This design was run with a modified .lib file in place of the original IHP SG13G2 PDK's. Gate delays, capacitances and power were changed (see the excerpt below), so these are not the results of the original IHP SG13G2. The PDK's .lef, .gds and wire RC files are unchanged.

--- src/rtl/prog_loader.sv ---
// -----------------------------------------------------------------------------
// prog_loader
//   Streams a program into a 1024-word instruction/data memory from an 8-bit
//   byte stream (MSB of each word first), then releases the processor.
//   While loading it counts words carrying an unsupported opcode and flags
//   whether a halt opcode (6'b111111) was seen.
//
// State table
//   state    | meaning
//   ---------+---------------------------------------------------------------
//   IDLE     | waiting for start, processor held
//   COLLECT  | accepting bytes into the word register (in_ready = 1)
//   WRITE    | one-cycle memory write of the assembled word
//   DONE     | load complete, processor released (cpu_run = 1)
//
// Ports
//   clk1, rst_n        : clock, synchronous active-low reset
//   start              : load request, honoured in IDLE or DONE only
//   base_addr,word_cnt : load window, sampled when start is honoured
//   abort              : cancels a load in COLLECT/WRITE
//   in_valid,in_data   : byte stream in; in_ready : byte stream ready
//   mem_we,mem_addr,
//   mem_wdata          : memory write port (one strobe per word)
//   busy, done, cpu_run: status
//   illegal_cnt        : saturating count of unsupported-opcode words
//   hlt_seen           : a loaded word had opcode 63
// -----------------------------------------------------------------------------
module prog_loader #(
    parameter int ADDR_W = 10,
    parameter int CNT_W  = 11
) (
    input  logic              clk1,
    input  logic              rst_n,
    input  logic              start,
    input  logic [ADDR_W-1:0] base_addr,
    input  logic [CNT_W-1:0]  word_cnt,
    input  logic              abort,
    input  logic              in_valid,
    input  logic [7:0]        in_data,
    output logic              in_ready,
    output logic              mem_we,
    output logic [ADDR_W-1:0] mem_addr,
    output logic [31:0]       mem_wdata,
    output logic              busy,
    output logic              done,
    output logic              cpu_run,
    output logic [7:0]        illegal_cnt,
    output logic              hlt_seen
);

    typedef enum logic [1:0] {
        S_IDLE    = 2'd0,
        S_COLLECT = 2'd1,
        S_WRITE   = 2'd2,
        S_DONE    = 2'd3
    } state_t;

    state_t            r_state;
    logic [ADDR_W-1:0] r_base;
    logic [CNT_W-1:0]  r_cnt;
    logic [CNT_W-1:0]  r_widx;
    logic [1:0]        r_bidx;
    logic [31:0]       r_word;
    logic [7:0]        r_illegal;
    logic              r_hlt;

    logic [CNT_W-1:0]  w_widx_next;
    logic [5:0]        w_opcode;
    logic              w_op_supported;
    logic              w_op_halt;

    assign w_widx_next    = r_widx + CNT_W'(1);
    assign w_opcode       = r_word[31:26];
    assign w_op_halt      = (w_opcode == 6'd63);
    assign w_op_supported = (w_opcode <= 6'd5)
                          || ((w_opcode >= 6'd8) && (w_opcode <= 6'd14))
                          || w_op_halt;

    assign in_ready    = (r_state == S_COLLECT);
    // An abort landing in the WRITE cycle must kill the strobe that same cycle.
    assign mem_we      = (r_state == S_WRITE) && !abort;
    // Address arithmetic is ADDR_W wide so the window wraps 1023 -> 0.
    assign mem_addr    = r_base + ADDR_W'(r_widx);
    assign mem_wdata   = r_word;
    assign busy        = (r_state == S_COLLECT) || (r_state == S_WRITE);
    assign done        = (r_state == S_DONE);
    assign cpu_run     = (r_state == S_DONE);
    assign illegal_cnt = r_illegal;
    assign hlt_seen    = r_hlt;

    always_ff @(posedge clk1) begin
        if (!rst_n) begin
            r_state   <= S_IDLE;
            r_base    <= '0;
            r_cnt     <= '0;
            r_widx    <= '0;
            r_bidx    <= '0;
            r_word    <= '0;
            r_illegal <= '0;
            r_hlt     <= 1'b0;
        end else begin
            case (r_state)
                S_IDLE, S_DONE: begin
                    if (start) begin
                        r_base    <= base_addr;
                        r_cnt     <= word_cnt;
                        r_widx    <= '0;
                        r_bidx    <= '0;
                        r_illegal <= '0;
                        r_hlt     <= 1'b0;
                        r_state   <= (word_cnt != '0) ? S_COLLECT : S_DONE;
                    end
                end
                S_COLLECT: begin
                    if (abort) begin
                        r_bidx  <= '0;
                        r_state <= S_IDLE;
                    end else if (in_valid) begin
                        r_word <= {r_word[23:0], in_data};
                        r_bidx <= r_bidx + 2'd1;
                        if (r_bidx == 2'd3) begin
                            r_state <= S_WRITE;
                        end
                    end
                end
                S_WRITE: begin
                    if (abort) begin
                        r_bidx  <= '0;
                        r_state <= S_IDLE;
                    end else begin
                        r_widx <= w_widx_next;
                        r_bidx <= '0;
                        if (!w_op_supported && (r_illegal != 8'hFF)) begin
                            r_illegal <= r_illegal + 8'd1;
                        end
                        if (w_op_halt) begin
                            r_hlt <= 1'b1;
                        end
                        r_state <= (w_widx_next == r_cnt) ? S_DONE : S_COLLECT;
                    end
                end
                default: r_state <= S_IDLE;
            endcase
        end
    end

endmodule

--- config.mk ---
export PLATFORM = ihp-sg13g2
export DESIGN_NAME = prog_loader
export DESIGN_NICKNAME = d
export VERILOG_FILES = /design/src/rtl/prog_loader.sv
export SDC_FILE = /design/constraint.sdc
export NUM_CORES = 1
export LEC_CHECK = 0
export BUFFER_PORTS_ARGS = -buffer_cell sg13g2_buf_4
export CORE_ASPECT_RATIO = 1.25
export CORE_MARGIN = 20
export CORE_UTILIZATION = 55
export CTS_CLUSTER_DIAMETER = 150
export DETAILED_ROUTE_END_ITERATION = 8
export GPL_TIMING_DRIVEN = 0
export LIB_FILES = /design/modified/sg13g2_stdcell_typ_1p20V_25C.lib
export PLACE_DENSITY_LB_ADDON = 0.2
export SKIP_LAST_GASP = 1
export SLEW_MARGIN = 30
export SYNTH_ARGS = -nofsm -noshare
export SYNTH_HDL_FRONTEND = slang
export SYNTH_SLANG_ARGS = --single-unit
--- constraint.sdc ---
create_clock -name clk1 -period 2.05 [get_ports clk1]
set_clock_uncertainty 0.1 [all_clocks]
set_input_delay 0.41 -clock clk1 [delete_from_list [all_inputs] [get_ports clk1]]
set_output_delay 0.41 -clock clk1 [all_outputs]
set_load 0.03 [all_outputs]
--- ihp-sg13g2_excerpts/config.mk ---
# Excerpt of ihp-sg13g2/config.mk
# A value set with ?= is a default, which the design's own settings replace.
export DONT_USE_CELLS += \
sg13g2_lgcp_1 \
sg13g2_sighold \
sg13g2_slgcp_1 \
sg13g2_dfrbp_2
export IO_PLACER_V ?= Metal2
export IO_PLACER_H ?= Metal3
export CORE_MARGIN ?= 17.5
export PLACE_DENSITY ?= 0.65
export MIN_ROUTING_LAYER    ?= Metal2
export MAX_ROUTING_LAYER    ?= Metal5
--- ihp-sg13g2_excerpts/tech.lef ---
# Excerpt of ihp-sg13g2/lef/sg13g2_tech.lef
LAYER Metal2
  TYPE ROUTING ;
  DIRECTION VERTICAL ;
  PITCH 0.48 ;
  WIDTH 0.20 ;
END Metal2
LAYER Metal3
  TYPE ROUTING ;
  DIRECTION HORIZONTAL ;
  PITCH 0.42 ;
  WIDTH 0.20 ;
END Metal3
LAYER Metal4
  TYPE ROUTING ;
  DIRECTION VERTICAL ;
  PITCH 0.48 ;
  WIDTH 0.20 ;
END Metal4
LAYER Metal5
  TYPE ROUTING ;
  DIRECTION HORIZONTAL ;
  PITCH 0.42 ;
  WIDTH 0.20 ;
END Metal5
# Excerpt of ihp-sg13g2/lef/sg13g2_stdcell.lef
SITE CoreSite
  CLASS CORE ;
  SIZE 0.48 BY 3.78 ;
END CoreSite
--- ihp-sg13g2_excerpts/setRC.tcl ---
# Excerpt of ihp-sg13g2/setRC.tcl
# kohm/um and pF/um, for estimates until the routed wires are extracted.
set_layer_rc -layer Metal2 -resistance 2.53519E-03 -capacitance 1.69121E-04
set_layer_rc -layer Metal3 -resistance 1.54329E-03 -capacitance 1.82832E-04
set_layer_rc -layer Metal4 -resistance 6.31424E-04 -capacitance 1.66454E-04
set_layer_rc -layer Metal5 -resistance 6.84051E-04 -capacitance 8.57431E-05
set_wire_rc -signal -resistance 2.07259E-03 -capacitance 1.73072E-04
set_wire_rc -clock -resistance 2.48603E-03 -capacitance 1.44812E-04
--- ihp-sg13g2_excerpts/modified/cells.lib ---
/* modified .lib: these are not the original PDK's values */
/* Excerpt of the modified library that the flow read. It holds, for a selection of cell families,
   the type with the most total area after synthesis (run 1). Some cells of the worst setup path
   after layout (run 1) are included. Delay tables are given for some arcs of that path, cut to the
   rows and columns near its slews and loads. Where several tables fit an arc's edges, the slowest
   sets its delay; tables that set no delay on this path are left out. Further tables are examples,
   with their first few index points only. Everything else is left out. */
/* /design/modified/sg13g2_stdcell_typ_1p20V_25C.lib (modified) */
library (sg13g2_stdcell_typ_1p20V_25C) {
  delay_model : table_lookup;
  capacitive_load_unit (1,pf);
  leakage_power_unit : "1pW";
  time_unit : "1ns";
  voltage_unit : "1V";
  input_threshold_pct_fall : 50;
  input_threshold_pct_rise : 50;
  nom_voltage : 1.2;
  output_threshold_pct_fall : 50;
  output_threshold_pct_rise : 50;
  slew_lower_threshold_pct_fall : 20;
  slew_lower_threshold_pct_rise : 20;
  slew_upper_threshold_pct_fall : 80;
  slew_upper_threshold_pct_rise : 80;
  power_lut_template (POWER_7x7ds1) {
    variable_1 : input_transition_time;
    variable_2 : total_output_net_capacitance;
  }
  lu_table_template (TIMING_DELAY_7x7ds1) {
    variable_1 : input_net_transition;
    variable_2 : total_output_net_capacitance;
  }
  power_lut_template (passive_POWER_7x1ds1) {
    variable_1 : input_transition_time;
  }
  cell (sg13g2_a21oi_1) {
    area : 9.072;
    cell_leakage_power : 82.4234;
    pin (Y) {
      direction : "output";
      function : "!((A1*A2)+B1)";
      internal_power () {
        related_pin : "B1";
        rise_power (POWER_7x7ds1) {
          index_1 ("0.0186, 0.0966, 0.174");
          index_2 ("0.001, 0.0234, 0.039");
          values ( \
            "0.00136696, 0.0016397, 0.00161454", \
            "0.00133073, 0.00148801, 0.00151728", \
            "0.0014246, 0.00144134, 0.00147762" \
          );
        }
      }
    }
    pin (A1) {
      direction : "input";
      capacitance : 0.0039181;
    }
    pin (A2) {
      direction : "input";
      capacitance : 0.00396434;
    }
    pin (B1) {
      direction : "input";
      capacitance : 0.00374178;
    }
  }
  cell (sg13g2_a221oi_1) {
    area : 14.5152;
    pin (Y) {
      direction : "output";
      function : "!((A1*A2)+(B1*B2)+C1)";
      timing () {
        related_pin : "C1";
        timing_sense : negative_unate;
        timing_type : combinational;
        when : "(!A1 * !A2 * B1 * !B2)";
        cell_rise (TIMING_DELAY_7x7ds1) {
          index_1 ("0.0186, 0.0966, 0.174");
          index_2 ("0.001, 0.0234, 0.039");
          values ( \
            "0.0486683, 0.182308, 0.273358", \
            "0.0713867, 0.208144, 0.299592", \
            "0.0874336, 0.233798, 0.325153" \
          );
        }
      }
    }
    pin (A1) {
      direction : "input";
      capacitance : 0.00385652;
    }
    pin (A2) {
      direction : "input";
      capacitance : 0.00390321;
    }
    pin (B1) {
      direction : "input";
      capacitance : 0.00380189;
    }
    pin (B2) {
      direction : "input";
      capacitance : 0.00392677;
    }
    pin (C1) {
      direction : "input";
      capacitance : 0.00371267;
    }
  }
  cell (sg13g2_and2_1) {
    area : 9.072;
    cell_leakage_power : 75.6855;
    pin (X) {
      direction : "output";
      function : "(A*B)";
      timing () {
        related_pin : "A";
        timing_sense : positive_unate;
        timing_type : combinational;
        cell_rise (TIMING_DELAY_7x7ds1) {
          index_1 ("0.0186, 0.0966");
          index_2 ("0.001, 0.0234");
          values ( \
            "0.052375, 0.106715", \
            "0.0778049, 0.132914" \
          );
        }
      }
    }
    pin (A) {
      direction : "input";
      capacitance : 0.0021866;
    }
    pin (B) {
      direction : "input";
      capacitance : 0.00218106;
    }
  }
  cell (sg13g2_buf_1) {
    area : 7.2576;
    cell_leakage_power : 50.7458;
    pin (X) {
      direction : "output";
      function : "A";
    }
    pin (A) {
      direction : "input";
      capacitance : 0.00217285;
    }
  }
  cell (sg13g2_buf_4) {
    area : 14.5152;
    pin (X) {
      direction : "output";
      function : "A";
      timing () {
        related_pin : "A";
        timing_sense : positive_unate;
        timing_type : combinational;
        cell_fall (TIMING_DELAY_7x7ds1) {
          index_1 ("0.0186, 0.0966, 0.174");
          index_2 ("0.001, 0.0936");
          values ( \
            "0.051829, 0.105116", \
            "0.0828714, 0.136996", \
            "0.103356, 0.159211" \
          );
        }
      }
    }
    pin (A) {
      direction : "input";
      capacitance : 0.00355406;
    }
  }
  cell (sg13g2_dfrbpq_1) {
    area : 48.9888;
    cell_leakage_power : 423.728;
    pin (Q) {
      direction : "output";
      function : "IQ";
      timing () {
        related_pin : "CLK";
        timing_sense : non_unate;
        timing_type : rising_edge;
        cell_rise (TIMING_DELAY_7x7ds1) {
          index_1 ("0.0186, 0.0966, 0.174");
          index_2 ("0.001, 0.0234, 0.039");
          values ( \
            "0.135991, 0.192754, 0.230439", \
            "0.168678, 0.225941, 0.263727", \
            "0.19101, 0.248168, 0.285944" \
          );
        }
      }
    }
    pin (CLK) {
      direction : "input";
      capacitance : 0.00240962;
      internal_power () {
        rise_power (passive_POWER_7x1ds1) {
          index_1 ("0.0186, 0.0966");
          values ( \
            "0.00850604, 0.00820859" \
          );
        }
      }
    }
    pin (D) {
      direction : "input";
      capacitance : 0.00123507;
    }
    pin (RESET_B) {
      direction : "input";
      capacitance : 0.00442539;
    }
    ff (IQ,IQN) {
      clear : "RESET_B'";
      clocked_on : "CLK";
      next_state : "D";
    }
  }
  cell (sg13g2_inv_1) {
    area : 5.4432;
    cell_leakage_power : 33.3917;
    pin (Y) {
      direction : "output";
      function : "!(A)";
      timing () {
        related_pin : "A";
        timing_sense : negative_unate;
        timing_type : combinational;
        cell_rise (TIMING_DELAY_7x7ds1) {
          index_1 ("0.0186, 0.0966, 0.174");
          index_2 ("0.001, 0.0234, 0.039");
          values ( \
            "0.0125445, 0.0517871, 0.0781636", \
            "0.0242984, 0.0777012, 0.105129", \
            "0.0301702, 0.0982283, 0.128855" \
          );
        }
      }
    }
    pin (A) {
      direction : "input";
      capacitance : 0.0025807;
    }
  }
  cell (sg13g2_mux2_1) {
    area : 18.144;
    cell_leakage_power : 162.584;
    pin (X) {
      direction : "output";
      function : "(!S*A0)+(S*A1)";
      timing () {
        related_pin : "A0";
        timing_sense : positive_unate;
        timing_type : combinational;
        cell_rise (TIMING_DELAY_7x7ds1) {
          index_1 ("0.0186, 0.0966");
          index_2 ("0.001, 0.0234, 0.039");
          values ( \
            "0.06221, 0.117818, 0.152772", \
            "0.0901744, 0.146045, 0.181074" \
          );
        }
      }
    }
    pin (A0) {
      direction : "input";
      capacitance : 0.0030308;
    }
    pin (A1) {
      direction : "input";
      capacitance : 0.00314422;
    }
    pin (S) {
      direction : "input";
      capacitance : 0.00550484;
    }
  }
  cell (sg13g2_nand3_1) {
    area : 9.072;
    cell_leakage_power : 56.6701;
    pin (Y) {
      direction : "output";
      function : "!(A*B*C)";
      timing () {
        related_pin : "A";
        timing_sense : negative_unate;
        timing_type : combinational;
        cell_rise (TIMING_DELAY_7x7ds1) {
          index_1 ("0.0186, 0.0966");
          index_2 ("0.001, 0.0234");
          values ( \
            "0.0122969, 0.0429059", \
            "0.0236612, 0.0635366" \
          );
        }
      }
      internal_power () {
        related_pin : "C";
        rise_power (POWER_7x7ds1) {
          index_1 ("0.0186, 0.0966, 0.174");
          index_2 ("0.001, 0.0234, 0.039");
          values ( \
            "0.00183941, 0.00184873, 0.00181775", \
            "0.00167336, 0.00176529, 0.00176075", \
            "0.0017202, 0.00172117, 0.00174603" \
          );
        }
      }
    }
    pin (A) {
      direction : "input";
      capacitance : 0.00308135;
    }
    pin (B) {
      direction : "input";
      capacitance : 0.00322015;
    }
    pin (C) {
      direction : "input";
      capacitance : 0.00318771;
    }
  }
  cell (sg13g2_nor2_1) {
    area : 7.2576;
    cell_leakage_power : 46.4372;
    pin (Y) {
      direction : "output";
      function : "!(A+B)";
      timing () {
        related_pin : "A";
        timing_sense : negative_unate;
        timing_type : combinational;
        cell_fall (TIMING_DELAY_7x7ds1) {
          index_1 ("0.0186, 0.0966, 0.174");
          index_2 ("0.001, 0.0234");
          values ( \
            "0.0168485, 0.0513619", \
            "0.0344626, 0.0825755", \
            "0.0445636, 0.106292" \
          );
        }
      }
    }
    pin (A) {
      direction : "input";
      capacitance : 0.00255417;
    }
    pin (B) {
      direction : "input";
      capacitance : 0.00245201;
    }
  }
  cell (sg13g2_o21ai_1) {
    area : 9.072;
    cell_leakage_power : 63.32;
    pin (Y) {
      direction : "output";
      function : "!((A1+A2)*B1)";
      timing () {
        related_pin : "A1";
        timing_sense : negative_unate;
        timing_type : combinational;
        cell_rise (TIMING_DELAY_7x7ds1) {
          index_1 ("0.0186, 0.0966");
          index_2 ("0.001, 0.0234");
          values ( \
            "0.0528048, 0.176665", \
            "0.0753252, 0.202265" \
          );
        }
      }
    }
    pin (A1) {
      direction : "input";
      capacitance : 0.00407958;
    }
    pin (A2) {
      direction : "input";
      capacitance : 0.00404213;
    }
    pin (B1) {
      direction : "input";
      capacitance : 0.00388365;
    }
  }
  cell (sg13g2_or2_1) {
    area : 9.072;
    cell_leakage_power : 109.15;
    pin (X) {
      direction : "output";
      function : "(A+B)";
    }
    pin (A) {
      direction : "input";
      capacitance : 0.00204906;
    }
    pin (B) {
      direction : "input";
      capacitance : 0.00190661;
    }
  }
  cell (sg13g2_or4_1) {
    area : 14.5152;
    pin (X) {
      direction : "output";
      function : "(A+B+C+D)";
      timing () {
        related_pin : "B";
        timing_sense : positive_unate;
        timing_type : combinational;
        cell_fall (TIMING_DELAY_7x7ds1) {
          index_1 ("0.0186, 0.0966, 0.174");
          index_2 ("0.001, 0.0234");
          values ( \
            "0.121488, 0.179733", \
            "0.13926, 0.19761", \
            "0.15253, 0.211289" \
          );
        }
      }
    }
    pin (A) {
      direction : "input";
      capacitance : 0.00214792;
    }
    pin (B) {
      direction : "input";
      capacitance : 0.00207263;
    }
    pin (C) {
      direction : "input";
      capacitance : 0.00204544;
    }
    pin (D) {
      direction : "input";
      capacitance : 0.0019773;
    }
  }
  cell (sg13g2_tiehi) {
    area : 7.2576;
    cell_leakage_power : 35.4203;
    pin (L_HI) {
      direction : "output";
      function : "1";
    }
  }
  cell (sg13g2_xnor2_1) {
    area : 14.5152;
    cell_leakage_power : 144.128;
    pin (Y) {
      direction : "output";
      function : "!(A^B)";
      timing () {
        related_pin : "B";
        timing_sense : non_unate;
        timing_type : combinational;
        cell_rise (TIMING_DELAY_7x7ds1) {
          index_1 ("0.0186, 0.0966, 0.174");
          index_2 ("0.001, 0.0234");
          values ( \
            "0.0240414, 0.0919071", \
            "0.0384739, 0.110274", \
            "0.0475254, 0.127753" \
          );
        }
      }
    }
    pin (A) {
      direction : "input";
      capacitance : 0.00612775;
    }
    pin (B) {
      direction : "input";
      capacitance : 0.00554626;
    }
  }
}
(results with the modified .lib)
Cells and area after synthesis (run 1), for the excerpt's cell types
- cells by type (library cell ; number ; total area (µm²)):
    dfrbpq_1 ; 77 ; 3772.1
    a21oi_1 ; 61 ; 553.4
    nand3_1 ; 48 ; 435.5
    mux2_1 ; 22 ; 399.2
    xnor2_1 ; 21 ; 304.8
    and2_1 ; 30 ; 272.2
    nor2_1 ; 32 ; 232.2
    buf_1 ; 25 ; 181.4
    o21ai_1 ; 13 ; 117.9
    or2_1 ; 9 ; 81.6
    inv_1 ; 11 ; 59.9
    a221oi_1 ; 4 ; 58.1
    buf_4 ; 2 ; 29.0
    or4_1 ; 1 ; 14.5
    tiehi ; 1 ; 7.3
    other types (22) ; 133 ; 1442.3
    all cells ; 490 ; 7961.4

Worst setup path after layout (run 1), arc by arc
Loads are pin plus wire capacitance. Wire resistance can move a delay away from a plain table lookup.
- kind: register to output
- launch clock arrival: 0.2611 ns
- arcs (library cell ; arc ; edge in and out ; input wire delay (ns) ; slew at the input (ns) ; output load (pF) ; cell delay (ns) ; output arrival (ns)):
    dfrbpq_1 ; CLK to Q ; rise to rise ; 0.0000 ; 0.0256 ; 0.0170 ; 0.1794 ; 0.4404
    buf_16 ; A to X ; rise to rise ; 0.0001 ; 0.0668 ; 0.0156 ; 0.0682 ; 0.5087
    buf_2 ; A to X ; rise to rise ; 0.0002 ; 0.0168 ; 0.0359 ; 0.0898 ; 0.5987
    or2_2 ; A to X ; rise to rise ; 0.0001 ; 0.0680 ; 0.0092 ; 0.0708 ; 0.6696
    buf_8 ; A to X ; rise to rise ; 0.0001 ; 0.0225 ; 0.0163 ; 0.0529 ; 0.7226
    a221oi_1 ; A1 to Y ; rise to fall ; 0.0000 ; 0.0179 ; 0.0054 ; 0.0567 ; 0.7793
    or4_1 ; B to X ; fall to fall ; 0.0001 ; 0.0636 ; 0.0121 ; 0.1605 ; 0.9399
    buf_4 ; A to X ; fall to fall ; 0.0002 ; 0.0471 ; 0.0217 ; 0.0750 ; 1.0152
    a21o_2 ; A2 to X ; fall to fall ; 0.0003 ; 0.0259 ; 0.0196 ; 0.1280 ; 1.1434
    a221oi_1 ; C1 to Y ; fall to rise ; 0.0002 ; 0.0432 ; 0.0055 ; 0.0827 ; 1.2262
    nor2_1 ; A to Y ; rise to fall ; 0.0000 ; 0.1081 ; 0.0062 ; 0.0476 ; 1.2739
    xnor2_1 ; B to Y ; fall to rise ; 0.0001 ; 0.0304 ; 0.0060 ; 0.0416 ; 1.3156
    buf_4 ; A to X ; rise to rise ; 0.0000 ; 0.0414 ; 0.0336 ; 0.0908 ; 1.4064
- data arrival time: 1.4070 ns
- data required time: 1.5400 ns
- slack: 0.1330 ns

(results with the modified .lib)
==> metrics.txt, run 1 <==
Power Density=283 nW/um^2; routed wl Metal3=about 6500 microns; Metal4 WL post-DR=808 microns; Layout area overhead=30.7%; WL Metal2=about 10000 microns; vias in the first global route=3974; largest net degree at the start of global routing=17; worst hold path type=register to register; storage element area=around 3800 sq um; Avg Inst Size Synth=between 15 and 20 sq um; Die Height=175 microns; multi-input combinational cell area=3630 sq um; row cnt=34; crit path max-delay cell type=dfrbpq_1; die width=between 100 and 150 microns; final setup fails=0; critical path class=register to output port; max cap viols=0; total track usage=9.41%; core box area=13800 sq um; share of cells above drive strength 1=around a fifth; PortBufs=87; clk buf depth=2; Post-CTS Hold Buffers=0; Post CTS Setup Buffer Count=0; final hold violation count=0; DRC Markers=0; Root Driver=buf_4; GRT overflow=0; Yosys reg bits=77; VDD IR max=2010 uV; final worst path period need=1.92 ns; initial core utilization=57.9%; unrepaired setup endpoints after global routing=no; Rel. slew slack=89.7%; final std cells w/o fill=702; die area=25800 sq um; status=complete, but fails checks; Gates resized, CTS repair=0; wirelength, routed=approximately 17000 microns; H-tree levels=4; max-fanout violation count=1; Synth Cell Area=~8000 sq um; routed len/inst=24.7 microns; # Taps=0; violated checks=fanout limit; Fmax=0.522 GHz; Cells after Synth=490; Period Utilization, post-route=93.5%; ant diodes=0; Seq/Total Area, Yosys=47.4%; antenna viol nets, final=0; Inserted Clock Buffers=17; worst hold slack=0.137 ns; fillcell total=630; LEAKAGE=171 nW; first-pass GRT wire length=27200 microns; final core occ=75.7%; antenna violations before repair=0; vias per std cell=5.70; Setup crit end kind=output port; Worst-Margin Slew=0.258 ns; DP HPWL=between 10000 and 15000 microns; latest clock arrival within the worst-skew pair=0.26 ns; Pre-antenna DRT Iters=5; Ys Warns=1; fin nets=735; setup TNS=0 ns; count of cell types in the netlist=37; via count=3998; Initial DRC Count=277; worst path cell trace=buf_16, buf_2, or2_2, buf_8, a221oi_1, or4_1, buf_4, a21o_2, a221oi_1, nor2_1, xnor2_1, buf_4; placed cells=682; Slew Viols, Final=0; CP arrival=1.41 ns; CTS tree=done; Ports=90; CP Launch Type=register; RD Place Congestion=0.552; Clock transition at path regs=0.03 ns; CTS sink count=77; worst stage delay on the critical path=0.18 ns; CP max FO=8; CP required=1.54 ns
[worst max-delay path, delay by kind of cell, from the launching register on]
kind | cells | cell delay (ns)
AOI/OAI and AO/OA | 3 | 0.27
xor gates and xnor gates | 1 | 0.04
buffers and inverters | 5 | 0.38
DFF | 1 | 0.18
and+or+nand+nor | 3 | 0.28
[stage by stage]
| stage | total power [W] | area (sq um) | setup WS (ns) |
|---|---|---|---|
| 6_report | 0.00294 | 10400 | 0.133 |
| 5_1_grt | 0.00306 | 10400 | 0.0368 |
| 4_1_cts | 0.00295 | 10400 | 0.0570 |
| 3_5_place_dp | 0.00214 | 9990 | 0.349 |
| 3_3_place_gp | 0.00210 | 9780 | 0.538 |
| 2_1_floorplan | 0.00197 | 8510 | 0.618 |
[cell families after synthesis]
| kind of cell | after synthesis | synth area share (%) |
|---|---|---|
| simple gates | 205 | 22.5 |
| compound gates | 92 | 11.3 |
| flops | 77 | 47.4 |
| buf+inv | 56 | 6.93 |
| xor+xnor | 37 | 6.75 |
| mux | 22 | 5.01 |
| other cells | 1 | 0.0912 |
[per-layer routing]
metal   up-vias  track usage, %  part of all wire, %
Metal3      134            12.3                   37
Metal1     2075               -                    -
Metal5        -               0                    0
Metal4        0           0.301                  4.7
Metal2     1789            26.7                   58
[layout make-up]
cell class | instances | area share (%)
repair buffers | 116 | 14.2
clock buffers | 20 | 4.03
tie cells | 77 | 5.37
multi-input cells | 356 | 34.9
flip-flops and latches | 77 | 36.2
inverters | 12 | 0.750
plain buffers | 44 | 4.55
[layout by cell type (no fill, tap or decap), types with 15 or more instances in the layout]
cell      count
nand2_1      43
nand3_1      48
buf_1        53
buf_8        21
xnor2_1      21
a21oi_1      61
xor2_1       16
tiehi        77
and2_1       30
buf_4        90
nor2_1       32
dfrbpq_1     77
mux2_1       22
buf_2        15
[registers in the layout, indices dropped and copies added, names as in the netlist]
signal / flops
mem_wdata: 32
r_cnt: 11
r_widx: 11
r_base: 10
illegal_cnt: 8
r_bidx: 2
r_state: 2
hlt_seen: 1
[synthesized netlist by cell type (all sizes together)]
| cell | number | area share, % |
|---|---|---|
| a21o | 7 | 1.1 |
| a21oi | 63 | 7.3 |
| a221oi | 4 | 0.73 |
| a22oi | 5 | 0.68 |
| and2 | 30 | 3.4 |
| and3 | 2 | 0.32 |
| and4 | 2 | 0.36 |
| buf | 44 | 5.9 |
| dfrbpq | 77 | 47 |
| inv | 12 | 0.98 |
| mux2 | 22 | 5.0 |
| nand2 | 43 | 3.9 |
| nand2b | 7 | 0.87 |
| nand3 | 48 | 5.5 |
| nand3b | 3 | 0.48 |
| nand4 | 6 | 0.82 |
| nor2 | 33 | 3.1 |
| nor2b | 5 | 0.57 |
| nor3 | 10 | 1.1 |
| nor4 | 3 | 0.41 |
| o21ai | 13 | 1.5 |
| or2 | 10 | 1.2 |
| or3 | 2 | 0.32 |
| or4 | 1 | 0.18 |
| tiehi | 1 | 0.091 |
| xnor2 | 21 | 3.8 |
| xor2 | 16 | 2.9 |
[report_power, final]
part | internal, W | total (W) | switching, W
sequential | 0.00163 | 0.00167 | 0.0000348
clock | 0.000440 | 0.000816 | 0.000376
combinational | 0.000171 | 0.000461 | 0.000290
[path summary, 6_finish.rpt]
check	start	to	slack, ns	cells after the start
min	hlt_seen	hlt_seen	0.14	2
min reg2reg	hlt_seen	hlt_seen	0.14	2
max	r_widx[1]	mem_addr[9]	0.13	12
max reg2reg	r_state[1]	illegal_cnt[2]	0.79	9
(Power assumes the default switching activity.)
==> run 2: changes to the inputs <==
--- a/config.mk
+++ b/config.mk
@@ -14,6 +14,7 @@
 export GPL_TIMING_DRIVEN = 0
 export LIB_FILES = /design/modified/sg13g2_stdcell_typ_1p20V_25C.lib
 export PLACE_DENSITY_LB_ADDON = 0.2
+export RECOVER_POWER = 100
 export SKIP_LAST_GASP = 1
 export SLEW_MARGIN = 30
 export SYNTH_ARGS = -nofsm -noshare
(results with the modified .lib)
==> metrics.txt, run 2 (synthesis gave the netlist of run 1 again) <==
Post CTS Setup Buffer Count=0 (unchanged); DRC Markers=0 (unchanged); critical path class=register to output port; antenna viol nets, final=0 (unchanged); setup TNS=0 ns (unchanged); CP Launch Type=register; R2R setup slack=0.69 ns (-0.10 ns); vias in the first global route=3974 (unchanged); core box area=13800 sq um (unchanged); wirelength, routed=17400 microns (+0.54%); CP max FO=8 (unchanged); worst hold path type=register to register; CTS sink count=77 (unchanged); Reg2Reg Depth=9 (unchanged); Crit Reg-Reg Endpoint=illegal_cnt[2]; vias per std cell=5.71 (+0.18%); H-tree levels=4 (unchanged); CTS tree=done; worst stage delay on the critical path=0.18 ns (about the same); Inserted Clock Buffers=17 (unchanged); row cnt=34 (unchanged); max-fanout violation count=1 (unchanged); Clock transition at path regs=0.03 ns (about the same); Slew Viols, Final=0 (unchanged); Post-CTS Hold Buffers=0 (unchanged); Ports=90 (unchanged); total track usage=9.41% (unchanged); hold depth=2 (unchanged); final hold violation count=0 (unchanged); DP HPWL=14100 microns (unchanged); crit path max-delay cell type=dfrbpq_1; die area=25800 sq um (unchanged); violated checks=fanout limit; GRT overflow=0 (unchanged); Layout area overhead=25.3%; Initial DRC Count=297 (+7.2%); Pre-antenna DRT Iters=5 (unchanged); Die Height=175 microns (unchanged); final std cells w/o fill=702 (unchanged); crit path to=mem_addr[9]; via count=4005 (+0.18%); Power Density=292 nW/um^2 (+3.4%); Setup crit end kind=output port; worst path cell trace=buf_16, buf_2, or2_2, buf_8, a221oi_1, or4_1, buf_4, a21o_2, a221oi_1, nor2_1, xnor2_1, buf_2; Reg-to-Reg Start=r_state[1]; most common cell after layout, fill and taps aside=buf_1; Period Utilization, post-route=94.0% (+0.44 points); placed cells=682 (unchanged); CP arrival=1.42 ns (about the same); commonest cells after routing, fill and taps aside=buf_1 (113), dfrbpq_1 (77), tiehi (77); launch point of the worst path=r_widx[1]; first-pass GRT wire length=27200 microns (unchanged); ant diodes=0 (unchanged); VDD IR max=3530 uV (+75%); Gates resized, CTS repair=0 (unchanged); max reg flops=32 (unchanged); LEAKAGE=179 nW (+4.3%); fin nets=735 (unchanged); clk buf depth=2 (unchanged); # Taps=0 (unchanged); PortBufs=87 (unchanged); latest clock arrival within the worst-skew pair=0.26 ns (about the same); RD Place Congestion=0.552 (unchanged); status=complete, but fails checks; final core occ=72.5% (-3.1 points); CP required=1.54 ns (about the same); Fmax=0.519 GHz (-0.47%); routed len/inst=24.8 microns (+0.54%); initial core utilization=57.9% (unchanged); Rel. slew slack=89.7% (about the same); antenna violations before repair=0 (unchanged); share of cells above drive strength 1=10.4% (-8.7 points); largest net degree at the start of global routing=17 (unchanged); Worst-Margin Slew=0.258 ns (+0.000139 ns); final setup fails=0 (unchanged); final worst path period need=1.93 ns (+0.00901 ns); max cap viols=0 (unchanged); unrepaired setup endpoints after global routing=no; die width=148 microns (unchanged); Root Driver=buf_4
==> run 2: changes by cell type in the layout (fill, tap and decap cells not counted) <==
cell      before  now
buf_1         53  113
buf_8         21   20
nand2b_1       6    7
buf_4         90   35
nand2b_2       1    0
buf_2         15   11
==> run 2: metal layers <==
layer	routed length [microns]	share of wire (%)	vias to the layer above	GRT usage (%)
Metal5	12	0.069	-	0
Metal4	774	4.4	4	0.301
Metal3	6530	38	124	12.3
Metal2	10100	58	1800	26.7
Metal1	-	-	2077	-
==> run 2: how the worst min path moves through the flow <==
| stage | end | startpoint | slack (ns) |
|---|---|---|---|
| final | hlt_seen | hlt_seen | 0.13 |
| after global routing | mem_wdata[24] | mem_wdata[24] | 0.15 |
| after CTS | hlt_seen | hlt_seen | 0.14 |
| after detailed placement | hlt_seen | hlt_seen | 0.13 |
| after global placement | hlt_seen | hlt_seen | 0.13 |
| after floorplan | r_state[0] | r_state[0] | 0.13 |
==> run 2: final cells by class <==
| cell class | count | area, sq um |
|---|---|---|
| Buffer | 44 | 439 |
| Clock buffer | 20 | 419 |
| Fill cell | 685 | 3780 |
| Inverter | 12 | 78.0 |
| Multi-Input combinational cell | 356 | 3630 |
| Sequential cell | 77 | 3770 |
| Tie cell | 77 | 559 |
| Timing Repair Buffer | 116 | 1090 |
==> run 2: metrics by stage <==
step | instance area [sq um] | hold WS (ns) | total power (W) | setup WS, ns
3_3_place_gp | 9780 | 0.129 | 0.00210 | 0.538
3_5_place_dp | 9990 | 0.132 | 0.00214 | 0.349
4_1_cts | 10400 | 0.138 | 0.00295 | 0.0570
5_1_grt | 9980 | 0.149 | 0.00303 | 0.0343
2_1_floorplan | 8510 | 0.129 | 0.00197 | 0.618
6_report | 9980 | 0.133 | 0.00292 | 0.124
==> run 2: worst max-delay path: cells and delay by family, from the launching register on <==
family | cells | cell delay, ns
buf+inv | 5 | 0.38
simple gates | 3 | 0.28
compound gates | 3 | 0.27
flops | 1 | 0.18
xor+xnor | 1 | 0.05
==> run 2: report_power, final <==
part / internal, W / switching, W
registers: 0.00163 / 0.0000340
logic: 0.000148 / 0.000289
clock network: 0.000440 / 0.000376
total: 0.00222 / 0.000699
==> run 3: changes to the inputs <==
--- a/config.mk
+++ b/config.mk
@@ -13,7 +13,7 @@
 export DETAILED_ROUTE_END_ITERATION = 8
 export GPL_TIMING_DRIVEN = 0
 export LIB_FILES = /design/modified/sg13g2_stdcell_typ_1p20V_25C.lib
-export PLACE_DENSITY_LB_ADDON = 0.2
+export PLACE_DENSITY = 0.8
 export RECOVER_POWER = 100
 export SKIP_LAST_GASP = 1
 export SLEW_MARGIN = 30
(results with the modified .lib)
==> metrics.txt, run 3 (synthesis gave the netlist of run 1 again) <==
total track usage=9.17% (-0.24 points); RD Place Congestion=0.538 (-2.6%); first-pass GRT wire length=26500 microns (-2.4%); final setup fails=0 (unchanged); CP required=1.54 ns (about the same); max cap viols=0 (unchanged); WL Metal2=9600 microns (-4.8%); PortBufs=87 (unchanged); critical path class=register to output port; Flop pwr share=57.3% (+0.2 points); worst hold slack=0.133 ns (+0.000415 ns); final std cells w/o fill=702 (unchanged); Worst-Margin Slew=0.244 ns (-0.0134 ns); wirelength, routed=17000 microns (-2.0%); LEAKAGE=181 nW (+1.0%); launch point of the worst path=r_widx[1]; crit path max-delay cell type=dfrbpq_1; worst hold path type=register to register; share of cells above drive strength 1=10.1% (-0.28 points); DP HPWL=14000 microns (-0.50%); Layout area overhead=25.5% (about the same); Slew Viols, Final=0 (unchanged); CP delay by family, top=buffers and inverters; Post-CTS Hold Buffers=0 (unchanged); CTS sink count=77 (unchanged); clock network fraction of design power=27.7% (-0.3 points); antenna violations before repair=0 (unchanged); row cnt=34 (unchanged); R2R setup slack=0.70 ns (about the same); DRC Markers=0 (unchanged); die area=25800 sq um (unchanged); final hold violation count=0 (unchanged); CP max FO=8 (unchanged); vias in the first global route=3894 (-2.0%); Stages on worst setup path=12 (unchanged); internal power=0.00222 W (about the same); violated checks=fanout limit; GRT overflow=0 (unchanged); worst path cell trace=buf_16, buf_1, or2_2, buf_8, a221oi_1, or4_1, buf_4, a21o_2, a221oi_1, nor2_1, xnor2_1, buf_4; Ports=90 (unchanged); Gates resized, CTS repair=0 (unchanged); max-fanout violation count=1 (unchanged); hold depth=2 (unchanged); CP Launch Type=register; # Taps=0 (unchanged); placed cells=682 (unchanged); clk buf depth=2 (unchanged); Period Utilization, post-route=94.6% (+0.68 points); Metal4 WL post-DR=1090 microns (+40%); ant diodes=0 (unchanged); max reg flops=32 (unchanged); Inserted Clock Buffers=17 (unchanged); latest clock arrival within the worst-skew pair=0.26 ns (about the same); Reg2Reg Depth=10 (+1); routed len/inst=24.3 microns (-2.0%); CP arrival=1.43 ns (about the same); Power Density=291 nW/um^2 (-0.57%); Logic pwr share=15.0% (about the same); antenna viol nets, final=0 (unchanged); CTS tree=done; worst stage delay on the critical path=0.18 ns (about the same); Root Driver=buf_4; H-tree levels=4 (unchanged); crit path to=mem_addr[9]; final core occ=72.6% (about the same); status=complete, but fails checks; Die Height=175 microns (unchanged); unrepaired setup endpoints after global routing=no; Crit Reg-Reg Endpoint=illegal_cnt[6]; most common cell after layout, fill and taps aside=buf_1; core box area=13800 sq um (unchanged); die width=148 microns (unchanged); via count=4002 (-0.075%); initial core utilization=57.9% (unchanged); largest net degree at the start of global routing=17 (unchanged); Initial DRC Count=301 (+1.3%); Pre-antenna DRT Iters=4 (-1); routed wl Metal3=6330 microns (-3.1%); setup TNS=0 ns (unchanged); Switching Share=23.5% (-0.40 points); Bufs and invs on worst path=5 (unchanged); Clock transition at path regs=0.03 ns (about the same); vias per std cell=5.70 (about the same); Fmax=0.515 GHz (-0.72%); Reg-to-Reg Start=r_state[1]; Rel. slew slack=90.3% (+0.53 points); NetSw=0.000684 W (-2.1%); Setup crit end kind=output port; VDD IR max=3190 uV (-9.4%); Post CTS Setup Buffer Count=0 (unchanged); commonest cells after routing, fill and taps aside=buf_1 (114), dfrbpq_1 (77), tiehi (77); final worst path period need=1.94 ns (+0.0139 ns); fin nets=735 (unchanged)
[run 3: final cells by class]
| cell class | instances | area (sq um) |
|---|---|---|
| flip-flops and latches | 77 | 3770 |
| fillers | 675 | 3770 |
| multi-input cells | 356 | 3620 |
| repair buffers | 116 | 1080 |
| tie cells | 77 | 559 |
| plain buffers | 44 | 455 |
| clock buffers | 20 | 419 |
| inverters | 12 | 78.0 |
[run 3: power groups by stage]
stage	clock network, W	logic, W	registers, W
2_1_floorplan	0	0.000293	0.00167
3_3_place_gp	0	0.000428	0.00168
3_5_place_dp	0	0.000458	0.00168
4_1_cts	0.000825	0.000459	0.00167
5_1_grt	0.000872	0.000482	0.00167
6_report	0.000804	0.000436	0.00166
[run 3: worst min-delay path by stage]
stage | startpoint | to
after CTS | hlt_seen | hlt_seen
after global routing | mem_wdata[25] | mem_wdata[25]
after floorplan | r_state[0] | r_state[0]
after global placement | hlt_seen | hlt_seen
final | hlt_seen | hlt_seen
after detailed placement | hlt_seen | hlt_seen
[run 3: worst register-to-register path, stage by stage, from the launching register on]
cell and delay [ns]:
dfrbpq_1 0.19, nand2b_1 0.07, or2_1 0.08, buf_1 0.15, inv_8 0.03, buf_1 0.16, nand3_1 0.07, o21ai_1 0.22
nand4_1 0.09, xor2_1 0.05, nor2_1 0.04
[run 3: routing by layer]
| metal | global-route usage, % | up-vias | share of wire [%] |
|---|---|---|---|
| Metal3 | 12.0 | 139 | 37 |
| Metal4 | 0.0885 | 3 | 6.4 |
| Metal1 | - | 2076 | - |
| Metal5 | 0 | - | 0.18 |
| Metal2 | 26.3 | 1784 | 56 |
[run 3: metrics by stage]
stage	total power, W	instance area (sq um)	setup WS, ns
2_1_floorplan	0.00197	8510	0.618
3_3_place_gp	0.00210	9780	0.551
3_5_place_dp	0.00214	9990	0.379
4_1_cts	0.00295	10400	0.0895
5_1_grt	0.00302	9990	0.00471
6_report	0.00290	9990	0.110
